--- src/rtl/asi_pkg.sv ---
// Shared constants and types for the AXI4 slave write path.
package asi_pkg;

  localparam logic [1:0] BT_FIXED = 2'b00;
  localparam logic [1:0] BT_INCR  = 2'b01;
  localparam logic [1:0] BT_WRAP  = 2'b10;

  localparam logic [1:0] RESP_OKAY   = 2'b00;
  localparam logic [1:0] RESP_SLVERR = 2'b10;

  typedef enum logic [1:0] {WS_IDLE, WS_BURST, WS_BRESP} ws_state_t;

  function automatic logic wrap_len_ok(input logic [7:0] len);
    return (len == 8'd1) || (len == 8'd3) || (len == 8'd7) || (len == 8'd15);
  endfunction

endpackage

--- src/rtl/asi_sfifo.sv ---
// Synchronous show-ahead FIFO; head entry is visible on dout while not empty.
module asi_sfifo #(
  parameter int DW    = 8,
  parameter int DEPTH = 4
) (
  input  logic          clk,
  input  logic          rst_n,
  input  logic          push,
  input  logic [DW-1:0] din,
  input  logic          pop,
  output logic [DW-1:0] dout,
  output logic          full,
  output logic          empty
);
  localparam int PW = $clog2(DEPTH);

  logic [DW-1:0] mem [DEPTH];
  logic [PW:0]   wr_ptr;
  logic [PW:0]   rd_ptr;
  logic          do_push;
  logic          do_pop;

  assign do_push = push & ~full;
  assign do_pop  = pop & ~empty;

  always_ff @(posedge clk or negedge rst_n) begin
    if (!rst_n) begin
      wr_ptr <= '0;
      rd_ptr <= '0;
    end else begin
      if (do_push) wr_ptr <= wr_ptr + (PW+1)'(1);
      if (do_pop)  rd_ptr <= rd_ptr + (PW+1)'(1);
    end
  end

  // Storage carries no reset; pointers alone define what is valid.
  always_ff @(posedge clk) begin
    if (do_push) mem[wr_ptr[PW-1:0]] <= din;
  end

  assign dout  = mem[rd_ptr[PW-1:0]];
  assign empty = (wr_ptr == rd_ptr);
  assign full  = (wr_ptr[PW] != rd_ptr[PW]) && (wr_ptr[PW-1:0] == rd_ptr[PW-1:0]);

endmodule

--- src/rtl/asi_wr_sync.sv ---
// Single-clock AXI4 slave write path: buffers AW/W/B, generates beat addresses,
// hands beats to user logic and folds protocol/user errors into BRESP.
//
//  state    | meaning
//  WS_IDLE  | no burst open; pops next AW entry when one is queued
//  WS_BURST | beats of the current burst flow to m_* as W data arrives
//  WS_BRESP | burst finished but B FIFO full; waiting to push the response
module asi_wr_sync
  import asi_pkg::*;
#(
  parameter int DW = 64,
  parameter int AW = 32,
  parameter int IW = 4,
  parameter int OD = 4,
  parameter int WD = 8,
  parameter int BD = 4
) (
  input  logic            clk,
  input  logic            rst_n,
  input  logic [IW-1:0]   AWID,
  input  logic [AW-1:0]   AWADDR,
  input  logic [7:0]      AWLEN,
  input  logic [2:0]      AWSIZE,
  input  logic [1:0]      AWBURST,
  input  logic            AWVALID,
  output logic            AWREADY,
  input  logic [DW-1:0]   WDATA,
  input  logic [DW/8-1:0] WSTRB,
  input  logic            WLAST,
  input  logic            WVALID,
  output logic            WREADY,
  output logic [IW-1:0]   BID,
  output logic [1:0]      BRESP,
  output logic            BVALID,
  input  logic            BREADY,
  output logic [IW-1:0]   m_wid,
  output logic [AW-1:0]   m_waddr,
  output logic [7:0]      m_wlen,
  output logic [2:0]      m_wsize,
  output logic [1:0]      m_wburst,
  output logic [DW-1:0]   m_wdata,
  output logic [DW/8-1:0] m_wstrb,
  output logic            m_wlast,
  output logic            m_wvalid,
  input  logic            m_wready,
  input  logic            m_werr
);
  localparam int         SW     = DW/8;
  localparam logic [2:0] SZ_MAX = 3'($clog2(SW));
  localparam int         AFW    = IW + AW + 13;
  localparam int         WFW    = DW + SW + 1;
  localparam int         BFW    = IW + 2;

  ws_state_t state, state_nx;

  logic           aff_full, aff_empty, aff_pop;
  logic [AFW-1:0] aff_dout;
  logic [IW-1:0]  a_id;
  logic [AW-1:0]  a_addr;
  logic [7:0]     a_len;
  logic [2:0]     a_size;
  logic [1:0]     a_burst;

  logic           wff_full, wff_empty;
  logic [WFW-1:0] wff_dout;
  logic [DW-1:0]  w_data;
  logic [SW-1:0]  w_strb;
  logic           w_last;

  logic           bff_full, bff_empty, b_push;
  logic [1:0]     b_resp;

  logic [IW-1:0]  cur_id;
  logic [AW-1:0]  cur_addr;
  logic [7:0]     cur_len;
  logic [2:0]     cur_size;
  logic [1:0]     cur_burst;
  logic [7:0]     beat_cnt;
  logic           err_q;

  logic           size_err, entry_err, beat_err, beat_fire, last_fire;
  logic [AW-1:0]  incr, aligned, wmask, addr_nx;
  logic [1:0]     eff_burst;

  asi_sfifo #(.DW(AFW), .DEPTH(OD)) u_aff (
    .clk(clk), .rst_n(rst_n),
    .push(AWVALID), .din({AWID, AWADDR, AWLEN, AWSIZE, AWBURST}),
    .pop(aff_pop), .dout(aff_dout), .full(aff_full), .empty(aff_empty)
  );

  asi_sfifo #(.DW(WFW), .DEPTH(WD)) u_wff (
    .clk(clk), .rst_n(rst_n),
    .push(WVALID), .din({WDATA, WSTRB, WLAST}),
    .pop(beat_fire), .dout(wff_dout), .full(wff_full), .empty(wff_empty)
  );

  asi_sfifo #(.DW(BFW), .DEPTH(BD)) u_bff (
    .clk(clk), .rst_n(rst_n),
    .push(b_push), .din({cur_id, b_resp}),
    .pop(BREADY), .dout({BID, BRESP}), .full(bff_full), .empty(bff_empty)
  );

  assign AWREADY = ~aff_full;
  assign WREADY  = ~wff_full;
  assign BVALID  = ~bff_empty;

  assign {a_id, a_addr, a_len, a_size, a_burst} = aff_dout;
  assign {w_data, w_strb, w_last}               = wff_dout;

  // Oversize beats, reserved burst codes and illegal WRAP lengths all end in SLVERR.
  assign entry_err = (a_size > SZ_MAX) || (a_burst == 2'b11) ||
                     ((a_burst == BT_WRAP) && !wrap_len_ok(a_len));
  assign size_err  = (cur_size > SZ_MAX);
  assign m_wlast   = (beat_cnt == cur_len);
  assign beat_fire = (state == WS_BURST) & ~wff_empty & m_wready;
  assign last_fire = beat_fire & m_wlast;
  assign beat_err  = (w_last != m_wlast) | m_werr;
  assign b_resp    = (err_q | (beat_fire & beat_err)) ? RESP_SLVERR : RESP_OKAY;

  always_ff @(posedge clk or negedge rst_n) begin
    if (!rst_n) state <= WS_IDLE;
    else        state <= state_nx;
  end

  always_comb begin
    state_nx = state;
    case (state)
      WS_IDLE:  if (!aff_empty) state_nx = WS_BURST;
      WS_BURST: if (last_fire)  state_nx = bff_full ? WS_BRESP : WS_IDLE;
      WS_BRESP: if (!bff_full)  state_nx = WS_IDLE;
      default:                  state_nx = WS_IDLE;
    endcase
  end

  always_comb begin
    aff_pop  = 1'b0;
    m_wvalid = 1'b0;
    b_push   = 1'b0;
    case (state)
      WS_IDLE:  aff_pop = ~aff_empty;
      WS_BURST: begin
        m_wvalid = ~wff_empty;
        b_push   = last_fire & ~bff_full;
      end
      WS_BRESP: b_push = ~bff_full;
      default:  ;
    endcase
  end

  always_comb begin
    incr      = AW'(1) << cur_size;
    aligned   = (cur_addr >> cur_size) << cur_size;
    wmask     = ((AW'(cur_len) + AW'(1)) << cur_size) - AW'(1);
    eff_burst = BT_INCR;
    if (cur_burst == BT_FIXED)                               eff_burst = BT_FIXED;
    else if ((cur_burst == BT_WRAP) && wrap_len_ok(cur_len)) eff_burst = BT_WRAP;
    case (eff_burst)
      BT_FIXED: addr_nx = cur_addr;
      BT_WRAP:  addr_nx = (cur_addr & ~wmask) | ((aligned + incr) & wmask);
      default:  addr_nx = aligned + incr;
    endcase
  end

  always_ff @(posedge clk or negedge rst_n) begin
    if (!rst_n) begin
      cur_id    <= '0;
      cur_addr  <= '0;
      cur_len   <= '0;
      cur_size  <= '0;
      cur_burst <= '0;
      beat_cnt  <= '0;
      err_q     <= 1'b0;
    end else if (aff_pop) begin
      cur_id    <= a_id;
      cur_addr  <= a_addr;
      cur_len   <= a_len;
      cur_size  <= a_size;
      cur_burst <= a_burst;
      beat_cnt  <= '0;
      err_q     <= entry_err;
    end else if (beat_fire) begin
      cur_addr  <= addr_nx;
      beat_cnt  <= beat_cnt + 8'd1;
      err_q     <= err_q | beat_err;
    end
  end

  assign m_wid    = cur_id;
  assign m_waddr  = cur_addr;
  assign m_wlen   = cur_len;
  assign m_wsize  = cur_size;
  assign m_wburst = cur_burst;
  assign m_wdata  = size_err ? '0 : w_data;
  assign m_wstrb  = size_err ? '0 : w_strb;

endmodule
--- config.mk ---
export PLATFORM = ihp-sg13g2
export DESIGN_NAME = asi_wr_sync
export DESIGN_NICKNAME = d
export VERILOG_FILES = /design/src/rtl/asi_pkg.sv /design/src/rtl/asi_sfifo.sv /design/src/rtl/asi_wr_sync.sv
export SDC_FILE = /design/constraint.sdc
export NUM_CORES = 1
export LEC_CHECK = 0
export ABC_AREA = 1
export BUFFER_PORTS_ARGS = -buffer_cell sg13g2_buf_2
export CAP_MARGIN = 0
export CELL_PAD_IN_SITES_DETAIL_PLACEMENT = 1
export CELL_PAD_IN_SITES_GLOBAL_PLACEMENT = 2
export CORE_ASPECT_RATIO = 2
export CORE_MARGIN = 24
export CORE_UTILIZATION = 28
export CTS_CLUSTER_SIZE = 6
export DETAILED_ROUTE_END_ITERATION = 12
export MAX_ROUTING_LAYER = Metal4
export PLACE_DENSITY = 0.7
export SLEW_MARGIN = 10
export SYNTH_ARGS = -nofsm -noshare
export SYNTH_HDL_FRONTEND = slang
export SYNTH_HIERARCHICAL = 1
export SYNTH_SLANG_ARGS = --single-unit
export TNS_END_PERCENT = 10
--- constraint.sdc ---
create_clock -name clk -period 2 [get_ports clk]
set_input_delay 0.1 -clock clk [delete_from_list [all_inputs] [get_ports clk]]
set_output_delay 0.1 -clock clk [all_outputs]
set_load 0.005 [all_outputs]
==> flow_summary_export.csv, run 1 <==
group,metric,value,unit
cells_and_area,final_common_cell,"nand2_1",
drt,drc,0,
cts,htree_levels,5,
placement,place_congestion,0.6189,
worst_setup_path,path_class,"register to register",
drt,vias,42230,
cells_and_area,nets,7401,
die,die_w,434.7,um
drt,metal4_length,7.066,mm
drt,wl_per_cell,32.85,um
timing,finalHoldViolCount,0,
synthesis,synthSimpleGateAreaFrac,24.17,%
worst_setup_path,crit_top_cell,"nand2_2",
timing,max_freq,0.3744,GHz
timing,rsz0062_at_grt,"yes",
job,cap_viol_max_count,0,
die,die_h,821.4,um
timing,setup_violations,29,
timing,period_share,133.6,%
synthesis,avgSynthCellArea,15.61,um^2
timing,drv_fanout,2,
worst_setup_path,cp.arrival,2930,ps
pwr,switching_share,30.65,%
worst_setup_path,crit_fanout,6,
drt,metal3_length,87.48,mm
synthesis,syn-instance-count,5364,
cts,cts_tree,"done",
synthesis,netlist_area,83750,um^2
run_status,violations,"max-fanout violations, negative setup slack",
synthesis,synth_comb_area_leader,"simple AND/OR/NAND/NOR gates",
pwr,internal-power,0.06192,W
pwr,ir_drop,0.01708,V
cells_and_area,final_layout_size_suffix_gt1_share,14.11,%
global_routing,antenna_found_initial,10,
drt,wl,239.9,mm
timing,setup_ws,-671.0,ps
cts,root_buffer,"buf_16",
global_routing,grt_pass1_wl,350.8,mm
pwr,power_density,828.4,nW/um^2
worst_setup_path,r2r_setup_slack,-670,ps
die,initial_core_util,28.25,%
die,core_area,296500,um^2
run_status,run_status,"complete, but fails checks",
synthesis,yosysWarnings,6,
cells_and_area,area_growth,28.71,%
cts,cts_made_buffers,189,
synthesis,ys_types,39,
pwr,switchingPower,0.02737,W
cts,path_clk_slew,20,ps
pwr,p_clk_share,24.0,%
die,rows,203,
cts,clk_latency,390,ps
placement,dp_hpwl,187.1,mm
pwr,comb_power_share,33.7,%
worst_setup_path,end_kind,"register",
timing,finalMaxSlewViolations,0,
timing,timing.final.crit_period,2671,ps
timing,tightest_slew,459.4,ps
synthesis,synth_compound_area_share,13.08,%
worst_setup_path,reg2reg_to,"m_waddr[21]$_DFFE_PN0P_",
synthesis,ys_seq_area_share,51.71,%
global_routing,first_global_vias,44460,
global_routing,gr-total-overflow,0,
drt,drt_iter0_drc,2183,
synthesis,synth-seq-cells,884,
global_routing,grt_usage,11.70,%
placement,io_buffers,260,
synthesis,synth_area_leaders,"dfrbpq_1 52%, nand2_1 13%, o21ai_1 6.8%",
drt,ant_nets,0,
worst_setup_path,start_kind,"register",
synthesis,synth-xor-area-share,0.8840,%
worst_setup_path,crit_buf_inv,7,
worst_setup_path,slowest_delay,230,ps
worst_setup_path,crit_family,"simple AND/OR/NAND/NOR gates",
synthesis,muxShareOfSynthArea,0.1517,%
placement,dp_worst_setup_slack,-579.8,ps
pwr,p_leak,11830,nW
synthesis,netlist.area_leader.share,51.71,%
timing,slew_headroom,81.68,%
timing,fin_skew,16.57,ps
drt,drt-metal2-wl,145.4,mm
worst_setup_path,r2r_start,"m_wsize[0]$_DFFE_PN0P_",
worst_setup_path,r2r_cells,30,
synthesis,synth_flop_cell,"dfrbpq_1",
drt,dr.pass1.iters,5,
global_routing,grt_start_max_net_pins,9,
worst_setup_path,cp.required,2260,ps
cells_and_area,final_cell_mix,"1,444 x nand2_1, 881 x dfrbpq_1, 804 x tiehi",
die,taps,0,
cells_and_area,final.fill_count,21150,
die,pin_count,261,
timing,setup_tns,-15360,ps
drt,viasPerCell,5.782,
cts,clock_sinks,884,
die,die-area,357100,um^2
worst_setup_path,worstSetupStartpoint,"m_wsize[0]$_DFFE_PN0P_",
synthesis,yosys.area.top_type,"dfrbpq_1",
worst_setup_path,critPathSlowestCell,"dfrbpq_2",
min_path,hp-class,"primary input to async pin",
pwr,seq_power_share,42.3,%
cts,clockBufferDepth,4,
## stage by stage
step                      hold WS [ps]  utilization, %  std cells  power [W]  instance area, um^2
after floorplan                  197.0               -       6168    0.05386                89590
after CTS                        24.35           36.08       7298    0.08905               107000
after global placement           276.0           31.72       6873    0.06517                94050
after detailed placement         278.2           31.72       6873    0.06580                94050
final                            189.6           36.36       7303    0.08930               107800
after global routing             15.03           36.35       7299    0.09440               107800
## how the worst max path moves through the flow
stage                              endpoint  cells past startpoint
finish              m_waddr[21]$_DFFE_PN0P_                     30
global route        m_waddr[29]$_DFFE_PN0P_                     30
CTS                 m_waddr[25]$_DFFE_PN0P_                     26
detailed placement  m_waddr[28]$_DFFE_PN0P_                     24
global placement    m_waddr[21]$_DFFE_PN0P_                     26
floorplan           m_waddr[26]$_DFFE_PN0P_                     28
## per-layer routing
metal   vias to the layer above  track usage [%]  part of all wire (%)
Metal1                    21770                -                     -
Metal2                    19730            23.77                    61
Metal3                      724            11.20                    36
Metal4                        0           0.2359                   2.9
Metal5                        -                -                     0
## synth_stat cells, types with 5 or more instances
cell type,number
nor2b_1,93
a22oi_1,137
nand3_1,359
and2_1,5
buf_16,24
a21o_1,33
buf_1,247
nand4_1,229
a21oi_1,181
inv_2,6
nand2_1,1462
nand2_2,103
buf_2,113
a221oi_1,116
dfrbpq_1,884
xor2_1,20
nand2b_1,43
nor2_1,114
nor3_2,6
xnor2_1,31
buf_8,77
nor2_2,12
o21ai_1,629
inv_1,336
buf_4,46
nor3_1,20
mux2_1,7
nor4_1,7
nand3b_1,5
## flip-flops by register name (all words and copies together) (netlist names), 4 cells and up
register	cells
m_waddr	32
u_bff/mem	24
u_wff/mem	584
u_wff/rd_ptr	4
m_wlen	8
u_wff/wr_ptr	4
u_aff/mem	196
beat_cnt	8
m_wid	4
## area by class of cell
cell class | count | area (um^2) | area share [%]
multi-input cells | 3622 | 32480 | 30.13
repair buffers | 1420 | 14910 | 13.83
flip-flops and latches | 884 | 43310 | 40.18
clock buffers | 205 | 9146 | 8.485
diodes | 16 | 87.09 | 0.08079
clock inverters | 1 | 10.89 | 0.01010
tie cells | 808 | 5864 | 5.440
inverters | 347 | 1990 | 1.846
## worst register-to-register path: cells and delay by family, from the launching register on
family | cells | stage delay, ps
simple gates | 20 | 1360
buf+inv | 7 | 660
compound gates | 3 | 290
flops | 1 | 230
## kinds of logic after synthesis
group / Yosys count
buffers and inverters: 854
and+or+nand+nor: 2467
muxes: 7
other: 4
AOI/OAI and AO/OA: 1097
DFF: 884
xor gates and xnor gates: 51
## power groups by stage
stage / logic, W / clock network (W) / registers [W]
final: 0.0301 / 0.0214 / 0.0378
after detailed placement: 0.0278 / 0 / 0.0380
after floorplan: 0.0169 / 0 / 0.0370
after global routing: 0.0337 / 0.0224 / 0.0383
after global placement: 0.0274 / 0 / 0.0378
after CTS: 0.0297 / 0.0216 / 0.0378
## timing repair
action,in CTS,in global routing
resized for setup,207,160
pin swaps,36,48
hold buffers,128,0
endpoints found under the hold margin,787,0
setup buffers,92,16
setup endpoints to repair,142,158
gates cloned,0,0
Power figures use the tool's default switching activity.
==> run 2, diff against run 1 <==
- CORE_UTILIZATION: 28 -> 37
- PLACE_DENSITY: 0.7 -> 0.86
==> run 2 against run 1 <==
Critical path type unchanged. Routed wire length fell by 3.0%. Critical endpoint is now m_waddr[25]$_DFFE_PN0P_. Register-to-register slack better by 30 ps. First-iteration DRC count is 33% higher. The run still ends with max-fanout violations, negative setup slack unresolved. Highest routed layer unchanged.
==> flow_summary_export.csv, run 2 (synthesized netlist as in run 1, its figures left out) <==
group,metric,value,unit
worst_setup_path,crit_fanout,5,
timing,finalMaxSlewViolations,0,
worst_setup_path,path_class,"register to register",
die,taps,0,
cts,clk_latency,430,ps
timing,setup_ws,-638.1,ps
die,core_area,224800,um^2
timing,period_share,131.9,%
drt,drt_iter0_drc,2905,
drt,drc,0,
cells_and_area,nets,7358,
cells_and_area,final_common_cell,"nand2_1",
cells_and_area,area_growth,27.85,%
placement,place_congestion,0.6380,
cells_and_area,final_cell_mix,"1,451 x nand2_1, 880 x dfrbpq_1, 804 x tiehi",
worst_setup_path,cp.arrival,2940,ps
drt,drt-metal2-wl,139.5,mm
timing,holdWs,139.7,ps
timing,timing.final.crit_period,2638,ps
cts,clock_sinks,884,
cts,cts_made_buffers,197,
placement,dp_cells,6870,
timing,setup_violations,28,
cts,cts_tree,"done",
global_routing,antenna_found_initial,2,
timing,max_freq,0.3791,GHz
cells_and_area,finalNonFillerCells,7245,
drt,wl_per_cell,32.11,um
worst_setup_path,start_kind,"register",
drt,dr.pass1.iters,5,
timing,fin_skew,15.01,ps
worst_setup_path,cp.required,2300,ps
cells_and_area,final.fill_count,15610,
placement,dp_hpwl,181.8,mm
worst_setup_path,end_kind,"register",
cells_and_area,fin_util,47.63,%
drt,ant_nets,0,
placement,dpl_cell_area,93670,um^2
drt,viasPerCell,5.990,
cells_and_area,final_layout_size_suffix_gt1_share,13.74,%
pwr,ir_drop,0.04176,V
run_status,run_status,"complete, but fails checks",
die,die-area,277100,um^2
drt,metal4_length,10.47,mm
min_path,hp-class,"primary input to register",
timing,tightest_slew,435.5,ps
timing,slew_headroom,82.63,%
pwr,power_density,832.0,nW/um^2
die,rows,177,
cells_and_area,multi_input_area,32360,um^2
cells_and_area,final_area,107100,um^2
global_routing,grt_usage,14.68,%
cells_and_area,regArea,43310,um^2
global_routing,grt_pass1_wl,343.0,mm
die,die_h,720.8,um
drt,vias,43400,
cts,htree_levels,5,
cts,path_clk_slew,20,ps
placement,dp_worst_setup_slack,-670.0,ps
timing,rsz0062_at_grt,"yes",
run_status,violations,"max-fanout violations, negative setup slack",
global_routing,first_global_vias,43880,
cts,root_buffer,"buf_16",
die,initial_core_util,37.26,%
cts,clockBufferDepth,4,
die,die_w,384.4,um
drt,metal3_length,82.67,mm
drt,wl,232.7,mm
timing,finalHoldViolCount,0,
die,pin_count,261,
timing,drv_fanout,1,
placement,io_buffers,260,
global_routing,grt_start_max_net_pins,17,
cells_and_area,largest_reg_flops,584,
job,cap_viol_max_count,0,
pwr,p_leak,7355,nW
global_routing,gr-total-overflow,0,
[run 2: changes by cell type in the layout (fill, tap and decap cells not counted), sizes merged]
cell | before | now
antennanp | 16 | 2
buf | 1497 | 1453
[run 2: through the flow]
stage / setup TNS, ps / total power, W
2_1_floorplan: -1884 / 0.05386
6_report: -12130 / 0.08909
5_1_grt: -21810 / 0.09368
4_1_cts: -12450 / 0.08856
3_3_place_gp: -10340 / 0.06437
3_5_place_dp: -13170 / 0.06532
[run 2: layout make-up]
type / count / share of cell area (%)
clock inverters: 1 / 0.01017
tie cells: 808 / 5.476
inverters: 347 / 1.845
multi-input cells: 3622 / 30.22
clock buffers: 212 / 8.874
diodes: 2 / 0.01017
repair buffers: 1369 / 13.11
flip-flops and latches: 884 / 40.45
[run 2: where the power goes]
group          switching [W]  total, W  internal (W)
clock network        0.00666    0.0219        0.0152
registers            0.00280    0.0378        0.0350
logic                 0.0176    0.0294        0.0118
total                 0.0271    0.0891        0.0620
[run 2: repair_timing]
action | in CTS | in global routing
pin swaps | 19 | 30
cloned | 0 | 0
hold endpoints to repair | 789 | 0
setup buffers | 26 | 8
hold buffers | 128 | 0
endpoints found under the setup margin | 101 | 150
resized for setup | 199 | 127
[run 2: final timing paths]
check,from,slack (ps),cells after the start,end
setup / recovery,m_wsize[0]$_DFFE_PN0P_,-640,26,m_waddr[25]$_DFFE_PN0P_
hold / removal,m_wready,140,7,state[1]$_DFFE_PN0P_
setup reg to reg,m_wsize[0]$_DFFE_PN0P_,-640,26,m_waddr[25]$_DFFE_PN0P_
hold reg to reg,u_bff/mem[1][4]$_DFFE_PP_,280,2,u_bff/mem[1][4]$_DFFE_PP_
max in group asynchronous,rst_n,1020,5,u_bff/rd_ptr[2]$_DFFE_PN0P_
min in group asynchronous,rst_n,290,2,beat_cnt[7]$_DFFE_PN0P_
[run 2: per-layer routing]
layer | up-vias | global-route usage [%] | share of wire [%]
Metal4 | 0 | 0.4070 | 4.5
Metal3 | 1202 | 13.53 | 36
Metal2 | 20510 | 30.38 | 60
Metal5 | - | - | 0
Metal1 | 21680 | - | -
[run 2: critical path: stages, from the launching register on]
cell and delay [ps]:
dfrbpq_2 220, buf_8 100, nor2_2 100, nand2_2 60, nand2_2 40, a21oi_2 80, nand3_1 100, nand3_1 160
nand2_2 70, nand3_1 120, nand2_2 60, nand2_2 50, nand2_2 40, nand2_2 60, nand2_2 50, nand2_2 50
nand2_2 40, nand2_2 40, nand2_2 40, nand4_1 200, buf_4 140, nor3_2 120, buf_1 110, nand3_1 160
xnor2_1 140, nor2_1 90, o21ai_1 80
==> run 3, diff against run 2 <==
- CAP_MARGIN: 0 -> 15
- SKIP_LAST_GASP: not set -> 1
==> run 3 against run 2 <==
The flow still finishes with violations (max-fanout violations, negative setup slack). Die area stayed put. Largest power group unchanged. First-iteration DRC count is 0.24% lower. Sequential power hardly changed. Fmax is 0.95% lower. Core utilization is 0.34 points lower.
==> flow_summary_export.csv, run 3 (synthesized netlist as in run 1, its figures left out) <==
group,metric,value,unit
run_status,run_status,"complete, but fails checks",
run_status,violations,"max-fanout violations, negative setup slack",
global_routing,grt_start_max_net_pins,17,
drt,wl_per_cell,32.02,um
placement,dp_cells,6870,
worst_setup_path,r2r_cells,26,
timing,setup_violations,50,
cells_and_area,final_layout_size_suffix_gt1_share,12.19,%
die,core_area,224800,um^2
die,die_w,384.4,um
pwr,ir_drop,0.03860,V
cts,root_buffer,"buf_16",
worst_setup_path,worstSetupStartpoint,"m_wsize[0]$_DFFE_PN0P_",
timing,finalMaxSlewViolations,0,
worst_setup_path,r2r_setup_slack,-660,ps
drt,wl,232.0,mm
timing,max_freq,0.3755,GHz
cts,clockBufferDepth,4,
global_routing,grt_usage,14.65,%
die,rows,177,
die,taps,0,
die,die-area,277100,um^2
global_routing,grt_pass1_wl,342.3,mm
worst_setup_path,reg2reg_to,"m_waddr[25]$_DFFE_PN0P_",
drt,metal3_length,82.22,mm
min_path,hp-class,"primary input to register",
worst_setup_path,path_class,"register to register",
pwr,p_leak,7379,nW
pwr,power,0.08816,W
timing,tightest_slew,416.8,ps
timing,setup_tns,-14100,ps
drt,drt-metal2-wl,138.8,mm
global_routing,antenna_found_initial,2,
placement,io_buffers,260,
pwr,power_density,829.2,nW/um^2
worst_setup_path,crit_top_cell,"nand2_2",
drt,dr.pass1.iters,5,
cells_and_area,area_growth,26.96,%
worst_setup_path,slowest_delay,220,ps
worst_setup_path,critPathSlowestCell,"dfrbpq_2",
cts,clock_sinks,884,
worst_setup_path,crit_fanout,5,
timing,finalHoldViolCount,0,
global_routing,gr-total-overflow,0,
placement,place_congestion,0.6380,
worst_setup_path,start_kind,"register",
cts,path_clk_slew,20,ps
cells_and_area,nets,7359,
placement,dp_hpwl,181.8,mm
worst_setup_path,end_kind,"register",
timing,setup_ws,-663.4,ps
drt,drc,0,
timing,timing.final.crit_period,2663,ps
job,cap_viol_max_count,0,
cells_and_area,final_cell_mix,"1,454 x nand2_1, 880 x dfrbpq_1, 804 x tiehi",
die,pin_count,261,
cts,clk_latency,430,ps
cts,cts_tree,"done",
worst_setup_path,cp.required,2300,ps
timing,period_share,133.2,%
timing,slew_headroom,83.38,%
cells_and_area,largest_reg_flops,584,
cts,cts_made_buffers,197,
timing,fin_skew,14.57,ps
global_routing,first_global_vias,43830,
drt,drt_iter0_drc,2898,
cells_and_area,final_common_cell,"nand2_1",
die,initial_core_util,37.26,%
worst_setup_path,cp.arrival,2960,ps
timing,rsz0062_at_grt,"yes",
drt,ant_nets,0,
worst_setup_path,r2r_start,"m_wsize[0]$_DFFE_PN0P_",
cells_and_area,finalNonFillerCells,7246,
worst_setup_path,crit_end,"m_waddr[25]$_DFFE_PN0P_",
cts,htree_levels,5,
drt,viasPerCell,5.969,
timing,drv_fanout,1,
drt,vias,43250,
drt,metal4_length,10.98,mm
die,die_h,720.8,um
-- run 3: cell count changes in the layout (fill, tap and decap cells not counted), sizes merged --
cell  delta
buf      +1
-- run 3: layer usage --
metal | vias up | global-route usage, % | share of wire, %
Metal1 | 21670 | - | -
Metal5 | - | - | 0
Metal2 | 20340 | 30.30 | 60
Metal3 | 1246 | 13.51 | 35
Metal4 | 0 | 0.4130 | 4.7
-- run 3: cell type report --
cell class | instances | area [um^2]
sequential | 884 | 43310
antenna | 2 | 10.89
multi-input combinational | 3622 | 32160
clock inverter | 1 | 10.89
clock buffer | 212 | 9502
timing repair buffer | 1370 | 13490
fill | 15670 | 118500
tie | 808 | 5864
inverter | 347 | 1967
-- run 3: how the worst min path moves through the flow --
| stage | from | to | slack, ps | cells past startpoint |
|---|---|---|---|---|
| after floorplan | rst_n | beat_cnt[0]$_DFFE_PN0P_ | 200 | 0 |
| after global placement | u_bff/mem[1][4]$_DFFE_PP_ | u_bff/mem[1][4]$_DFFE_PP_ | 270 | 2 |
| after detailed placement | u_bff/mem[1][4]$_DFFE_PP_ | u_bff/mem[1][4]$_DFFE_PP_ | 280 | 2 |
| after CTS | m_wready | state[1]$_DFFE_PN0P_ | 70 | 7 |
| after global routing | m_wready | beat_cnt[0]$_DFFE_PN0P_ | 90 | 7 |
| final | m_wready | state[1]$_DFFE_PN0P_ | 190 | 7 |
-- run 3: power breakdown --
part,internal (W),switching (W)
Sequential,0.0350,0.00278
Clock,0.0152,0.00667
Combinational,0.0110,0.0174
-- run 3: critical path: cells and delay by family, from the launching register on --
kind	cells	cell delay (ps)
XOR/XNOR	1	140
AO/OA/AOI/OAI	2	160
AND/OR/NAND/NOR	20	1680
flip-flops	1	220
buffers and inverters	3	360
-- run 3: what timing repair did --
item,CTS,global route
hold buffers,128,0
hold endpoints to repair,789,0
gates resized for setup,72,77
pin swaps,10,23
setup endpoints to repair,101,160
setup buffers,26,10
-- run 3: per-stage QoR --
stage / utilization, % / cell area (um^2) / setup slack (ps) / hold slack (ps)
5_1_grt: 47.30 / 106300 / -781.7 / 87.05
6_report: 47.30 / 106300 / -663.4 / 194.9
2_1_floorplan: - / 89590 / -233.1 / 197.0
3_5_place_dp: 41.67 / 93670 / -670.0 / 275.3
3_3_place_gp: 41.66 / 93660 / -564.2 / 272.8
4_1_cts: 47.05 / 105800 / -595.9 / 70.53
